[src/rtl/writer_pkg.sv]
// Shared types and helpers for the request writer.
package writer_pkg;

  // Width of the optional statistics counters.
  localparam int STAT_WIDTH = 32;

  // WAIT counts idle cycles; REQ holds a request until the arbiter grants it.
  typedef enum logic {
    WAIT = 1'b0,
    REQ  = 1'b1
  } state_t;

  // Bits needed to hold 0..max_count, never less than one bit.
  function automatic int counter_width(input int max_count);
    if (max_count < 1) begin
      return 1;
    end
    return $clog2(max_count + 1);
  endfunction

endpackage : writer_pkg

[src/rtl/req_writer_up_counter.sv]
// Generic up counter with increment strobe, asynchronous active-low clear and
// optional saturation at all-ones (SATURATE=0 wraps).
module req_writer_up_counter #(
  parameter int WIDTH    = 32,
  parameter bit SATURATE = 1'b0
) (
  input  logic             i_clk,
  input  logic             i_reset,
  input  logic             i_inc,
  output logic [WIDTH-1:0] o_count
);

  logic [WIDTH-1:0] count_reg;
  logic             at_limit;

  // Saturation only blocks the increment when the counter is configured to saturate.
  assign at_limit = SATURATE && (count_reg == {WIDTH{1'b1}});

  // Count on each strobe; cleared asynchronously by reset.
  always_ff @(posedge i_clk or negedge i_reset) begin
    if (!i_reset) begin
      count_reg <= '0;
    end else if (i_inc && !at_limit) begin
      count_reg <= count_reg + WIDTH'(1);
    end
  end

  assign o_count = count_reg;

endmodule : req_writer_up_counter

[src/rtl/req_writer.sv]
// Traffic-generating client for the shared-FIFO bus arbiter.
// Idles COUNTER_MAX+1 cycles, then requests with a stable data word until the
// arbiter pulls i_busy low; the word then increments and the idle restarts.
// Optional feature macro: WRITER_STALL_STATS_EN adds stall/grant counters.
module req_writer
  import writer_pkg::*;
#(
  parameter int COUNTER_MAX = 3,
  parameter int DATA_WIDTH  = 8
) (
  input  logic                  i_clk,
  input  logic                  i_reset,
  input  logic                  i_busy,
  output logic                  o_req,
  output logic [DATA_WIDTH-1:0] o_data
`ifdef WRITER_STALL_STATS_EN
  ,
  output logic [STAT_WIDTH-1:0] o_stall_cycles,
  output logic [STAT_WIDTH-1:0] o_grants
`endif
);

  localparam int               CNT_W   = counter_width(COUNTER_MAX);
  localparam logic [CNT_W-1:0] CNT_MAX = CNT_W'(COUNTER_MAX);

  state_t                  state_reg,   state_next;
  logic [CNT_W-1:0]        counter_reg, counter_next;
  logic                    req_reg,     req_next;
  logic [DATA_WIDTH-1:0]   data_reg,    data_next;

  // State, idle counter and both outputs are registered; reset may hit mid-request.
  always_ff @(posedge i_clk or negedge i_reset) begin
    if (!i_reset) begin
      state_reg   <= WAIT;
      counter_reg <= '0;
      req_reg     <= 1'b0;
      data_reg    <= '0;
    end else begin
      state_reg   <= state_next;
      counter_reg <= counter_next;
      req_reg     <= req_next;
      data_reg    <= data_next;
    end
  end

  // Next-state logic: busy is looked at only while requesting.
  always_comb begin
    state_next   = state_reg;
    counter_next = counter_reg;
    req_next     = req_reg;
    data_next    = data_reg;
    case (state_reg)
      WAIT: begin
        if (counter_reg == CNT_MAX) begin
          counter_next = '0;
          req_next     = 1'b1;
          state_next   = REQ;
        end else begin
          counter_next = counter_reg + CNT_W'(1);
        end
      end
      REQ: begin
        if (!i_busy) begin
          // Grant: the word on the bus was accepted this cycle.
          req_next     = 1'b0;
          data_next    = data_reg + DATA_WIDTH'(1);
          counter_next = '0;
          state_next   = WAIT;
        end
      end
      default: begin
        state_next   = WAIT;
        counter_next = '0;
        req_next     = 1'b0;
      end
    endcase
  end

  assign o_req  = req_reg;
  assign o_data = data_reg;

`ifdef WRITER_STALL_STATS_EN
  logic stall_inc;
  logic grant_inc;

  // Strobes derived from the registered state, so they match the REQ edges exactly.
  assign stall_inc = (state_reg == REQ) && i_busy;
  assign grant_inc = (state_reg == REQ) && !i_busy;

  req_writer_up_counter #(
    .WIDTH    (STAT_WIDTH),
    .SATURATE (1'b1)
  ) u_stall_counter (
    .i_clk   (i_clk),
    .i_reset (i_reset),
    .i_inc   (stall_inc),
    .o_count (o_stall_cycles)
  );

  req_writer_up_counter #(
    .WIDTH    (STAT_WIDTH),
    .SATURATE (1'b0)
  ) u_grant_counter (
    .i_clk   (i_clk),
    .i_reset (i_reset),
    .i_inc   (grant_inc),
    .o_count (o_grants)
  );
`else
  // Statistics counters are not built in this configuration.
`endif

endmodule : req_writer

[config.mk]
export PLATFORM = asap7
export DESIGN_NAME = req_writer
export DESIGN_NICKNAME = d
export VERILOG_FILES = /design/src/rtl/writer_pkg.sv /design/src/rtl/req_writer_up_counter.sv /design/src/rtl/req_writer.sv
export SDC_FILE = /design/constraint.sdc
export NUM_CORES = 1
export LEC_CHECK = 0
export ABC_CLOCK_PERIOD_IN_PS = 265
export BUFFER_PORTS_ARGS = -buffer_cell BUFx2_ASAP7_75t_R
export CAP_MARGIN = 20
export CORE_UTILIZATION = 35
export CORNER = BC
export DETAILED_ROUTE_END_ITERATION = 7
export PLACE_DENSITY = 0.64
export SETUP_SLACK_MARGIN = 40.0
export SKIP_CTS_REPAIR_TIMING = 1
export SLEW_MARGIN = 20
export SYNTH_ARGS = -nofsm -noshare
export SYNTH_HDL_FRONTEND = slang
export SYNTH_SLANG_ARGS = --single-unit
[constraint.sdc]
# times in ps, capacitances in fF
create_clock -name i_clk -period 265 [get_ports i_clk]
set_input_delay 79.5 -clock i_clk [delete_from_list [all_inputs] [get_ports i_clk]]
set_output_delay 79.5 -clock i_clk [all_outputs]
set_load 0.5 [all_outputs]
==> impl_metrics.py, run 1 <==
metrics = {
    "place": {
        "portBuffers": 11,
        "hpwl_microns": 92.4,
        "placed_cells": 108,
        "place.gp.congestion": 0.458,
    },
    "sta": {
        "fmax_mhz": 5200,
        "min_period_ps": 192,
        "fin_crit_sh_pct": 72.5,
        "tightestPinTransition_ps": 45.9,
        "rsz0062_at_grt": "no",
        "slew_violations": 0,
        "setup_viol": 0,
        "skew_ps": 1.52,
        "hold_viol": 0,
        "slew_headroom_pct": 85.7,
        "finalSetupTns_ps": 0,
    },
    "setup_path": {
        "cp_slowest_stage_delay_ps": 52,
        "slowest_stage": "DFFASRHQNx1",
        "crit_chain": "INVx1 > BUFx2",
        "crit_fanout": 4,
        "cp-end-kind": "output pin",
        "cp-start-kind": "flip-flop",
        "arrival_ps": 113,
        "critPathKind": "reg2out",
        "critPathRequiredTime_ps": 186,
        "cp.buffers_inverters": 2,
        "cp_top_family": "flip-flops",
    },
    "cells_and_area": {
        "multi_input_area_sq_um": 2.97,
        "regArea_sq_um": 4.55,
        "largest_reg_flops": 8,
        "antenna_cells": 0,
        "synthToLayoutAreaGrowth_pct": 30.5,
        "final_nets": 82,
        "final.fill_count": 123,
        "fin_cells": 112,
        "drive_gt1_share_pct": 32.1,
    },
    "route": {
        "wl_microns": 110,
        "vias": 507,
        "viasPerCell": 4.53,
        "wl_per_cell_microns": 0.982,
        "drc": 0,
        "final_antenna_net_count": 0,
        "first_pass_iters": 2,
        "drtIter0Drc": 4,
    },
    "logic_synthesis": {
        "yosys-top-cells-count": "13 x INVx1, 12 x DFFASRHQNx1, 4 x OAI21x1",
        "synth_seq_cells": 12,
        "yosysMostFrequentCell": "INVx1",
        "yosysUniqueCellTypes": 17,
        "ys_seq_area_share_pct": 54.9,
        "syn_area_sq_um": 8.28,
        "synth.area.top_cells": "DFFASRHQNx1 55%, INVx1 6.9%, XNOR2x1 6.3%",
        "syn_inst": 53,
        "ys_warn_count": 1,
        "synth_flop_cell": "DFFASRHQNx1",
        "yosysTopAreaCell": "DFFASRHQNx1",
        "syn_avg_cell_area_sq_um": 0.156,
        "yosysTopAreaCellShare_pct": 54.9,
        "ys_async_sr_fraction_pct": 100,
    },
    "global_route": {
        "grt_pass1_wl_microns": 196,
        "grt_usage_pct": 3.21,
        "grt_use_m3_pct": 5.96,
        "grt.m4_usage_pct": 1.29,
        "top_usage_layer": "M2",
        "grt_pass1_vias": 496,
        "grt_max_degree": 13,
        "grt_overflow": 0,
        "grtUsagem2_pct": 6.46,
    },
    "cts": {
        "h-tree-depth": 1,
        "numCtsBuffers": 3,
        "clk_latency_ps": 29,
        "cts_tree": "done",
        "numClockSinks": 12,
        "root_buffer": "BUFx2",
        "cts_buffer_depth": 2,
        "clkTransAtPathRegs_ps": 16,
    },
    "pwr": {
        "irDropWorstVdd_v": 0.00907,
        "powerDensity_nw_per_um2": 32600,
        "power.leakage_nw": 4.80,
    },
    "run_status": {
        "outcome": "completed",
    },
    "floorplanning": {
        "rows": 17,
        "coreArea_sq_um": 22.1,
        "fp.dieH_microns": 6.86,
        "start_util_pct": 37.5,
        "io_pins": 12,
        "die_x_microns": 6.86,
        "dieArea_sq_um": 47.1,
    },
    "worst_hold_path": {
        "holdCritPathClass": "reg2reg",
    },
    "flow_run": {
        "drv_cap": 0,
    },
}
==> cells by family (layout without fill, tap and decap cells) <==
logic type	Yosys count	count (layout)	share of synthesized area (%)
AOI/OAI and AO/OA	6	6	7.75
xor gates and xnor gates	6	6	12.1
buffers and inverters	14	28	8.63
DFF	12	12	54.9
other	1	12	0.528
and+or+nand+nor	14	14	16.0
==> layer usage <==
layer  wire, microns  share of wire, %  up-vias
M7                 0                 0        -
M1                 -                 -      194
M2                40                36      274
M3                55                50       29
M4                 7               6.4       10
M5                 6               5.5        0
M6                 0                 0        0
==> cell type report <==
type                            instances  share of cell area [%]
Clock buffer                            4                    3.64
Inverter                               13                    5.26
Multi-Input combinational cell         26                    27.5
Sequential cell                        12                    42.1
Tap cell                               34                    9.18
Tie cell                               12                    4.86
Timing Repair Buffer                   11                    7.42
==> cells in the final DEF (no fill, tap or decap) <==
| cell type | instances |
|---|---|
| AO21x1 | 2 |
| XNOR2x1 | 3 |
| BUFx2 | 14 |
| AND3x1 | 2 |
| BUFx8 | 1 |
| DFFASRHQNx1 | 12 |
| OR3x2 | 1 |
| NOR2x1 | 1 |
| OR2x2 | 1 |
| INVx1 | 13 |
| TIEHIx1 | 12 |
| OR3x1 | 3 |
| XNOR2x2 | 3 |
| OAI21x1 | 4 |
| OR4x2 | 1 |
| OR4x1 | 1 |
| OR3x4 | 1 |
| AND2x2 | 3 |
==> through the flow <==
step | util (%) | hold WS, ps | total power, mW | setup WS (ps) | area, sq um
after CTS | 49.0 | 38.9 | 0.356 | 71.2 | 10.8
after detailed placement | 47.2 | 38.9 | 0.303 | 70.7 | 10.4
after global placement | 47.2 | 38.4 | 0.300 | 71.2 | 10.4
final | 49.0 | 38.5 | 0.353 | 72.8 | 10.8
after global routing | 49.0 | 39.5 | 0.367 | 67.0 | 10.8
after floorplan | - | 37.0 | 0.269 | 91.8 | 8.76
==> report_power, final <==
part	internal, mW	switching [mW]
registers	0.122	0.0354
logic	0.0847	0.0561
clock network	0.0321	0.0220
total	0.239	0.113
==> worst reg2reg max path: stages (launching register included) <==
cell	delay, ps
DFFASRHQNx1	60
OR4x2	45
OR4x1	33
XNOR2x1	10
==> worst paths after layout <==
check	slack (ps)	cells past startpoint	to	startpoint
max	73	2	o_data[2]	o_data[2]
min	38	1	o_req	o_req
max reg2reg	105	3	o_data[7]	state_reg
min reg2reg	38	1	o_req	o_req
max in group asynchronous	205	1	counter_reg[1]	i_reset
min in group asynchronous	49	1	o_req	i_reset
No activity file was read; power rests on OpenSTA's default activity.
==> run 2: changes to the inputs <==
--- a/config.mk
+++ b/config.mk
@@ -5,7 +5,7 @@
 export SDC_FILE = /design/constraint.sdc
 export NUM_CORES = 1
 export LEC_CHECK = 0
-export ABC_CLOCK_PERIOD_IN_PS = 265
+export ABC_CLOCK_PERIOD_IN_PS = 190
 export BUFFER_PORTS_ARGS = -buffer_cell BUFx2_ASAP7_75t_R
 export CAP_MARGIN = 20
 export CORE_UTILIZATION = 35
==> constraint.sdc (replaced) <==
# times in ps, capacitances in fF
create_clock -name i_clk -period 190 [get_ports i_clk]
set_input_delay 57 -clock i_clk [delete_from_list [all_inputs] [get_ports i_clk]]
set_output_delay 57 -clock i_clk [all_outputs]
set_load 0.5 [all_outputs]
==> run 2 against run 1 <==
Against the previous run: largest cell class unchanged; utilization is 5.0 points higher; highest routed layer unchanged; worst hold slack worse by 11 ps; first-iteration DRC count rose to 4.0 times the previous value; critical path type unchanged; clock-buffer cell count shrank 1; via count increased by 7.9%; sequential cell count stayed put; power up 57%; clock skew decreased by 0.25 ps; wire length grew 10%; register-to-register slack worse by 66 ps; clock power fell by 8.5%.
==> impl_metrics.py, run 2 (synthesis gave the netlist of run 1 again) <==
metrics = {
    "sta": {
        "hold_viol": 0,
        "rsz0062_at_grt": "yes",
        "min_period_ps": 162,
        "layout_setup_ws_ps": 28.3,
        "slew_headroom_pct": 87.5,
        "tightestPinTransition_ps": 39.9,
        "skew_ps": 1.27,
        "fin_crit_sh_pct": 85.1,
        "setup_viol": 0,
        "finalSetupTns_ps": 0,
        "fmax_mhz": 6180,
        "slew_violations": 0,
    },
    "pwr": {
        "clkPwrFrac_pct": 8.9,
        "intPower_uw": 379,
        "power_frac_comb_pct": 53.2,
        "powerDensity_nw_per_um2": 46500,
        "p_seq_share_pct": 37.8,
        "irDropWorstVdd_v": 0.0134,
        "power.leakage_nw": 5.92,
        "power_uw": 554,
        "switching_power_uw": 174,
        "netSwitchingFraction_pct": 31.5,
    },
    "route": {
        "first_pass_iters": 2,
        "drtIter0Drc": 16,
        "wl_microns": 121,
        "wl_per_cell_microns": 0.984,
        "viasPerCell": 4.45,
        "final_antenna_net_count": 0,
        "drc": 0,
        "vias": 547,
    },
    "place": {
        "portBuffers": 11,
        "hpwl_microns": 95.4,
        "place_ws_ps": 18.7,
        "place.gp.congestion": 0.458,
    },
    "setup_path": {
        "cp-start-kind": "flip-flop",
        "cp-end-kind": "output pin",
        "critPathRequiredTime_ps": 133,
        "ff2ff_setup_slack_ps": 39,
        "crit_fanout": 4,
        "arrival_ps": 105,
        "critPathKind": "reg2out",
    },
    "cts": {
        "cts_tree": "done",
        "cts_buffer_depth": 2,
        "clk_latency_ps": 29,
        "numCtsBuffers": 3,
        "numClockSinks": 12,
        "root_buffer": "BUFx2",
        "clkTransAtPathRegs_ps": 15,
        "h-tree-depth": 1,
    },
    "cells_and_area": {
        "drive_gt1_share_pct": 43.8,
        "final.fill_count": 126,
        "synthToLayoutAreaGrowth_pct": 43.7,
        "final_nets": 94,
        "antenna_cells": 0,
        "largest_reg_flops": 8,
        "fin_util_pct": 53.9,
        "mostFrequentLayoutCell": "BUFx3",
        "layout_common_cells": "19 x BUFx3, 12 x DFFASRHQNx1, 12 x TIEHIx1",
    },
    "floorplanning": {
        "io_pins": 12,
        "dieArea_sq_um": 47.1,
        "die_x_microns": 6.86,
        "rows": 17,
        "start_util_pct": 37.5,
        "fp.dieH_microns": 6.86,
        "coreArea_sq_um": 22.1,
    },
    "flow_run": {
        "drv_cap": 0,
    },
    "global_route": {
        "grt_usage_pct": 3.27,
        "grt_pass1_wl_microns": 196,
        "grt_max_degree": 13,
        "grt_pass1_vias": 483,
        "grt_overflow": 0,
    },
    "run_status": {
        "outcome": "completed",
    },
    "worst_hold_path": {
        "holdCritPathClass": "in2async",
    },
}
run 2: cell count changes in the layout (fill, tap and decap cells not counted), sizes merged:
cell,previous run,this run
BUF,15,26
run 2: layer usage:
metal / share of wire (%) / vias up / wire, microns / track usage (%)
M1: - / 218 / - / -
M2: 40 / 293 / 48 / 7.02
M3: 46 / 23 / 56 / 5.63
M4: 6.6 / 13 / 8 / 1.29
M5: 6.6 / 0 / 8 / 2.36
M6: 0 / 0 / 0 / 0
M7: 0 / - / 0 / 0
run 2: power groups by stage:
stage | Sequential [mW] | Combinational [mW] | Clock (mW)
3_3_place_gp | 0.216 | 0.209 | 0
6_report | 0.210 | 0.295 | 0.0495
4_1_cts | 0.214 | 0.213 | 0.0508
3_5_place_dp | 0.217 | 0.212 | 0
5_1_grt | 0.213 | 0.309 | 0.0532
2_1_floorplan | 0.212 | 0.163 | 0
run 2: worst paths after layout:
path	start	endpoint	cells past startpoint
worst max register to register	o_data[1]	o_data[4]	4
worst max-delay path	o_data[3]	o_data[3]	2
min in group i_clk	i_busy	state_reg	3
max in group asynchronous	i_reset	counter_reg[0]	1
worst min register to register	o_req	o_req	2
worst min-delay path	i_reset	o_req	1
run 2: area by class of cell:
| type | count | area, sq um | area share [%] |
|---|---|---|---|
| inverters | 13 | 0.612 | 5.15 |
| clock buffers | 3 | 0.219 | 1.84 |
| flip-flops and latches | 12 | 4.55 | 38.2 |
| repair buffers | 23 | 2.03 | 17.0 |
| multi-input cells | 26 | 2.97 | 25.0 |
| tie cells | 12 | 0.525 | 4.41 |
| well taps | 34 | 0.991 | 8.33 |
run 2: critical path: stages, from the launching register on:
cell         delay [ps]
DFFASRHQNx1          52
INVx1                11
BUFx3                13
run 2: stage by stage:
stage | area, sq um | hold slack, ps | cells
5_1_grt | 11.9 | 28.8 | 123
4_1_cts | 10.7 | 28.3 | 112
2_1_floorplan | 8.76 | 37.0 | 64
3_3_place_gp | 10.5 | 38.3 | 109
3_5_place_dp | 10.5 | 38.7 | 109
6_report | 11.9 | 27.7 | 123
==> run 3: changes to the inputs <==
==> constraint.sdc (replaced) <==
# times in ps, capacitances in fF
create_clock -name i_clk -period 190 [get_ports i_clk]
set_input_delay 9.5 -clock i_clk [delete_from_list [all_inputs] [get_ports i_clk]]
set_output_delay 9.5 -clock i_clk [all_outputs]
set_load 0.5 [all_outputs]
==> run 3 against run 2 <==
Against the previous run: clock skew rose by 0.26 ps; power fell by 13%; utilization fell by 4.0 points; largest power group unchanged; critical endpoint is now o_data[7]; highest routed layer unchanged; die area did not move; non-clock buffer count fell by 7; clock power rose by 1%; clock-buffer cell count did not move; design area fell by 7.4%; sequential power barely moved; critical path type is now reg2reg; sequential cell count did not move.
==> impl_metrics.py, run 3 (synthesis gave the netlist of run 1 again) <==
metrics = {
    "run_status": {
        "outcome": "completed",
    },
    "cells_and_area": {
        "fin_util_pct": 50.0,
        "drive_gt1_share_pct": 35.4,
        "final_nets": 87,
        "antenna_cells": 0,
        "layout_common_cells": "17 x BUFx2, 13 x INVx1, 12 x DFFASRHQNx1, 12 x TIEHIx1, 4 x OAI21x1",
        "synthToLayoutAreaGrowth_pct": 33.1,
        "largest_reg_flops": 8,
        "mostFrequentLayoutCell": "BUFx2",
    },
    "sta": {
        "skew_ps": 1.53,
        "hold_viol": 0,
        "fmax_mhz": 6830,
        "fin_crit_sh_pct": 77.1,
        "setup_viol": 0,
        "rsz0062_at_grt": "no",
        "tightestPinTransition_ps": 39.7,
        "slew_headroom_pct": 87.6,
        "slew_violations": 0,
        "min_period_ps": 146,
        "finalSetupTns_ps": 0,
    },
    "place": {
        "hpwl_microns": 96.6,
        "portBuffers": 11,
        "place.gp.congestion": 0.458,
    },
    "setup_path": {
        "critPathRequiredTime_ps": 206,
        "cp_top_family": "simple AND/OR/NAND/NOR gates",
        "cp_slowest_stage_delay_ps": 49,
        "cp.buffers_inverters": 0,
        "crit_fanout": 6,
        "arrival_ps": 162,
        "critPathKind": "reg2reg",
        "cp-end-kind": "flip-flop",
        "crit_chain": "OR4x2 > OR4x1 > XNOR2x1",
        "cp-start-kind": "flip-flop",
        "slowest_stage": "DFFASRHQNx1",
    },
    "floorplanning": {
        "rows": 17,
        "die_x_microns": 6.86,
        "dieArea_sq_um": 47.1,
        "fp.dieH_microns": 6.86,
        "coreArea_sq_um": 22.1,
        "start_util_pct": 37.5,
        "io_pins": 12,
    },
    "route": {
        "drc": 0,
        "vias": 509,
        "m3_length_microns": 57,
        "wl_per_cell_microns": 1.04,
        "wl_microns": 121,
        "m2_length_microns": 49,
        "top_layer": "M5",
        "final_antenna_net_count": 0,
        "first_pass_iters": 2,
        "route.m4.wl_microns": 6,
        "viasPerCell": 4.39,
        "drtIter0Drc": 12,
    },
    "cts": {
        "cts_buffer_depth": 2,
        "numClockSinks": 12,
        "clkTransAtPathRegs_ps": 15,
        "cts_tree": "done",
        "clk_latency_ps": 29,
        "numCtsBuffers": 3,
        "h-tree-depth": 1,
        "root_buffer": "BUFx2",
    },
    "global_route": {
        "grt_pass1_wl_microns": 212,
        "grt_max_degree": 13,
        "grt_pass1_vias": 528,
        "grt_usage_pct": 3.62,
        "grt_overflow": 0,
    },
    "worst_hold_path": {
        "holdCritPathClass": "in2async",
    },
    "pwr": {
        "power.leakage_nw": 4.95,
        "irDropWorstVdd_v": 0.0113,
        "powerDensity_nw_per_um2": 43600,
    },
    "flow_run": {
        "drv_cap": 0,
    },
}
[run 3: stage by stage]
stage | cells | setup WS [ps] | area [sq um] | hold WS, ps | total power, mW
after CTS | 112 | 41.5 | 10.7 | -19.3 | 0.480
after global placement | 109 | 45.6 | 10.5 | 14.2 | 0.426
after global routing | 116 | 40.7 | 11.0 | 4.10 | 0.502
after detailed placement | 109 | 44.3 | 10.5 | 14.1 | 0.430
after floorplan | 64 | 40.0 | 8.76 | -7.40 | 0.375
final | 116 | 43.6 | 11.0 | 3.67 | 0.481
[run 3: final cells by class]
cell class,count,area (sq um)
Fill cell,133,11.0
Clock buffer,3,0.219
Sequential cell,12,4.55
Timing Repair Buffer,16,1.20
Multi-Input combinational cell,26,2.97
Tap cell,34,0.991
Tie cell,12,0.525
Inverter,13,0.569
[run 3: layer usage]
layer  up-vias  track usage, %
M1         202               -
M2         270            7.00
M3          26            6.55
M4          11            1.54
M5           0            2.89
M6           0               0
M7           -               0
[run 3: where the power goes]
group	leakage [nW]	internal (mW)	switching (mW)
Sequential	1.42	0.171	0.0414
Clock	0.130	0.0214	0.0289
Combinational	3.40	0.129	0.0892
[run 3: worst paths after layout]
path                            from         to  slack [ps]  cells past startpoint
setup / recovery           o_data[0]  o_data[7]          44                      3
hold / removal               i_reset      o_req           4                      3
setup reg to reg           o_data[0]  o_data[7]          44                      3
hold reg to reg                o_req      o_req          38                      1
max in group asynchronous    i_reset  o_data[4]         176                      3
min in group i_clk            i_busy  state_reg           9                      4
[run 3: tightest hold or removal path, delay by kind of cell]
kind	cells	cell delay, ps
buffers and inverters	3	46
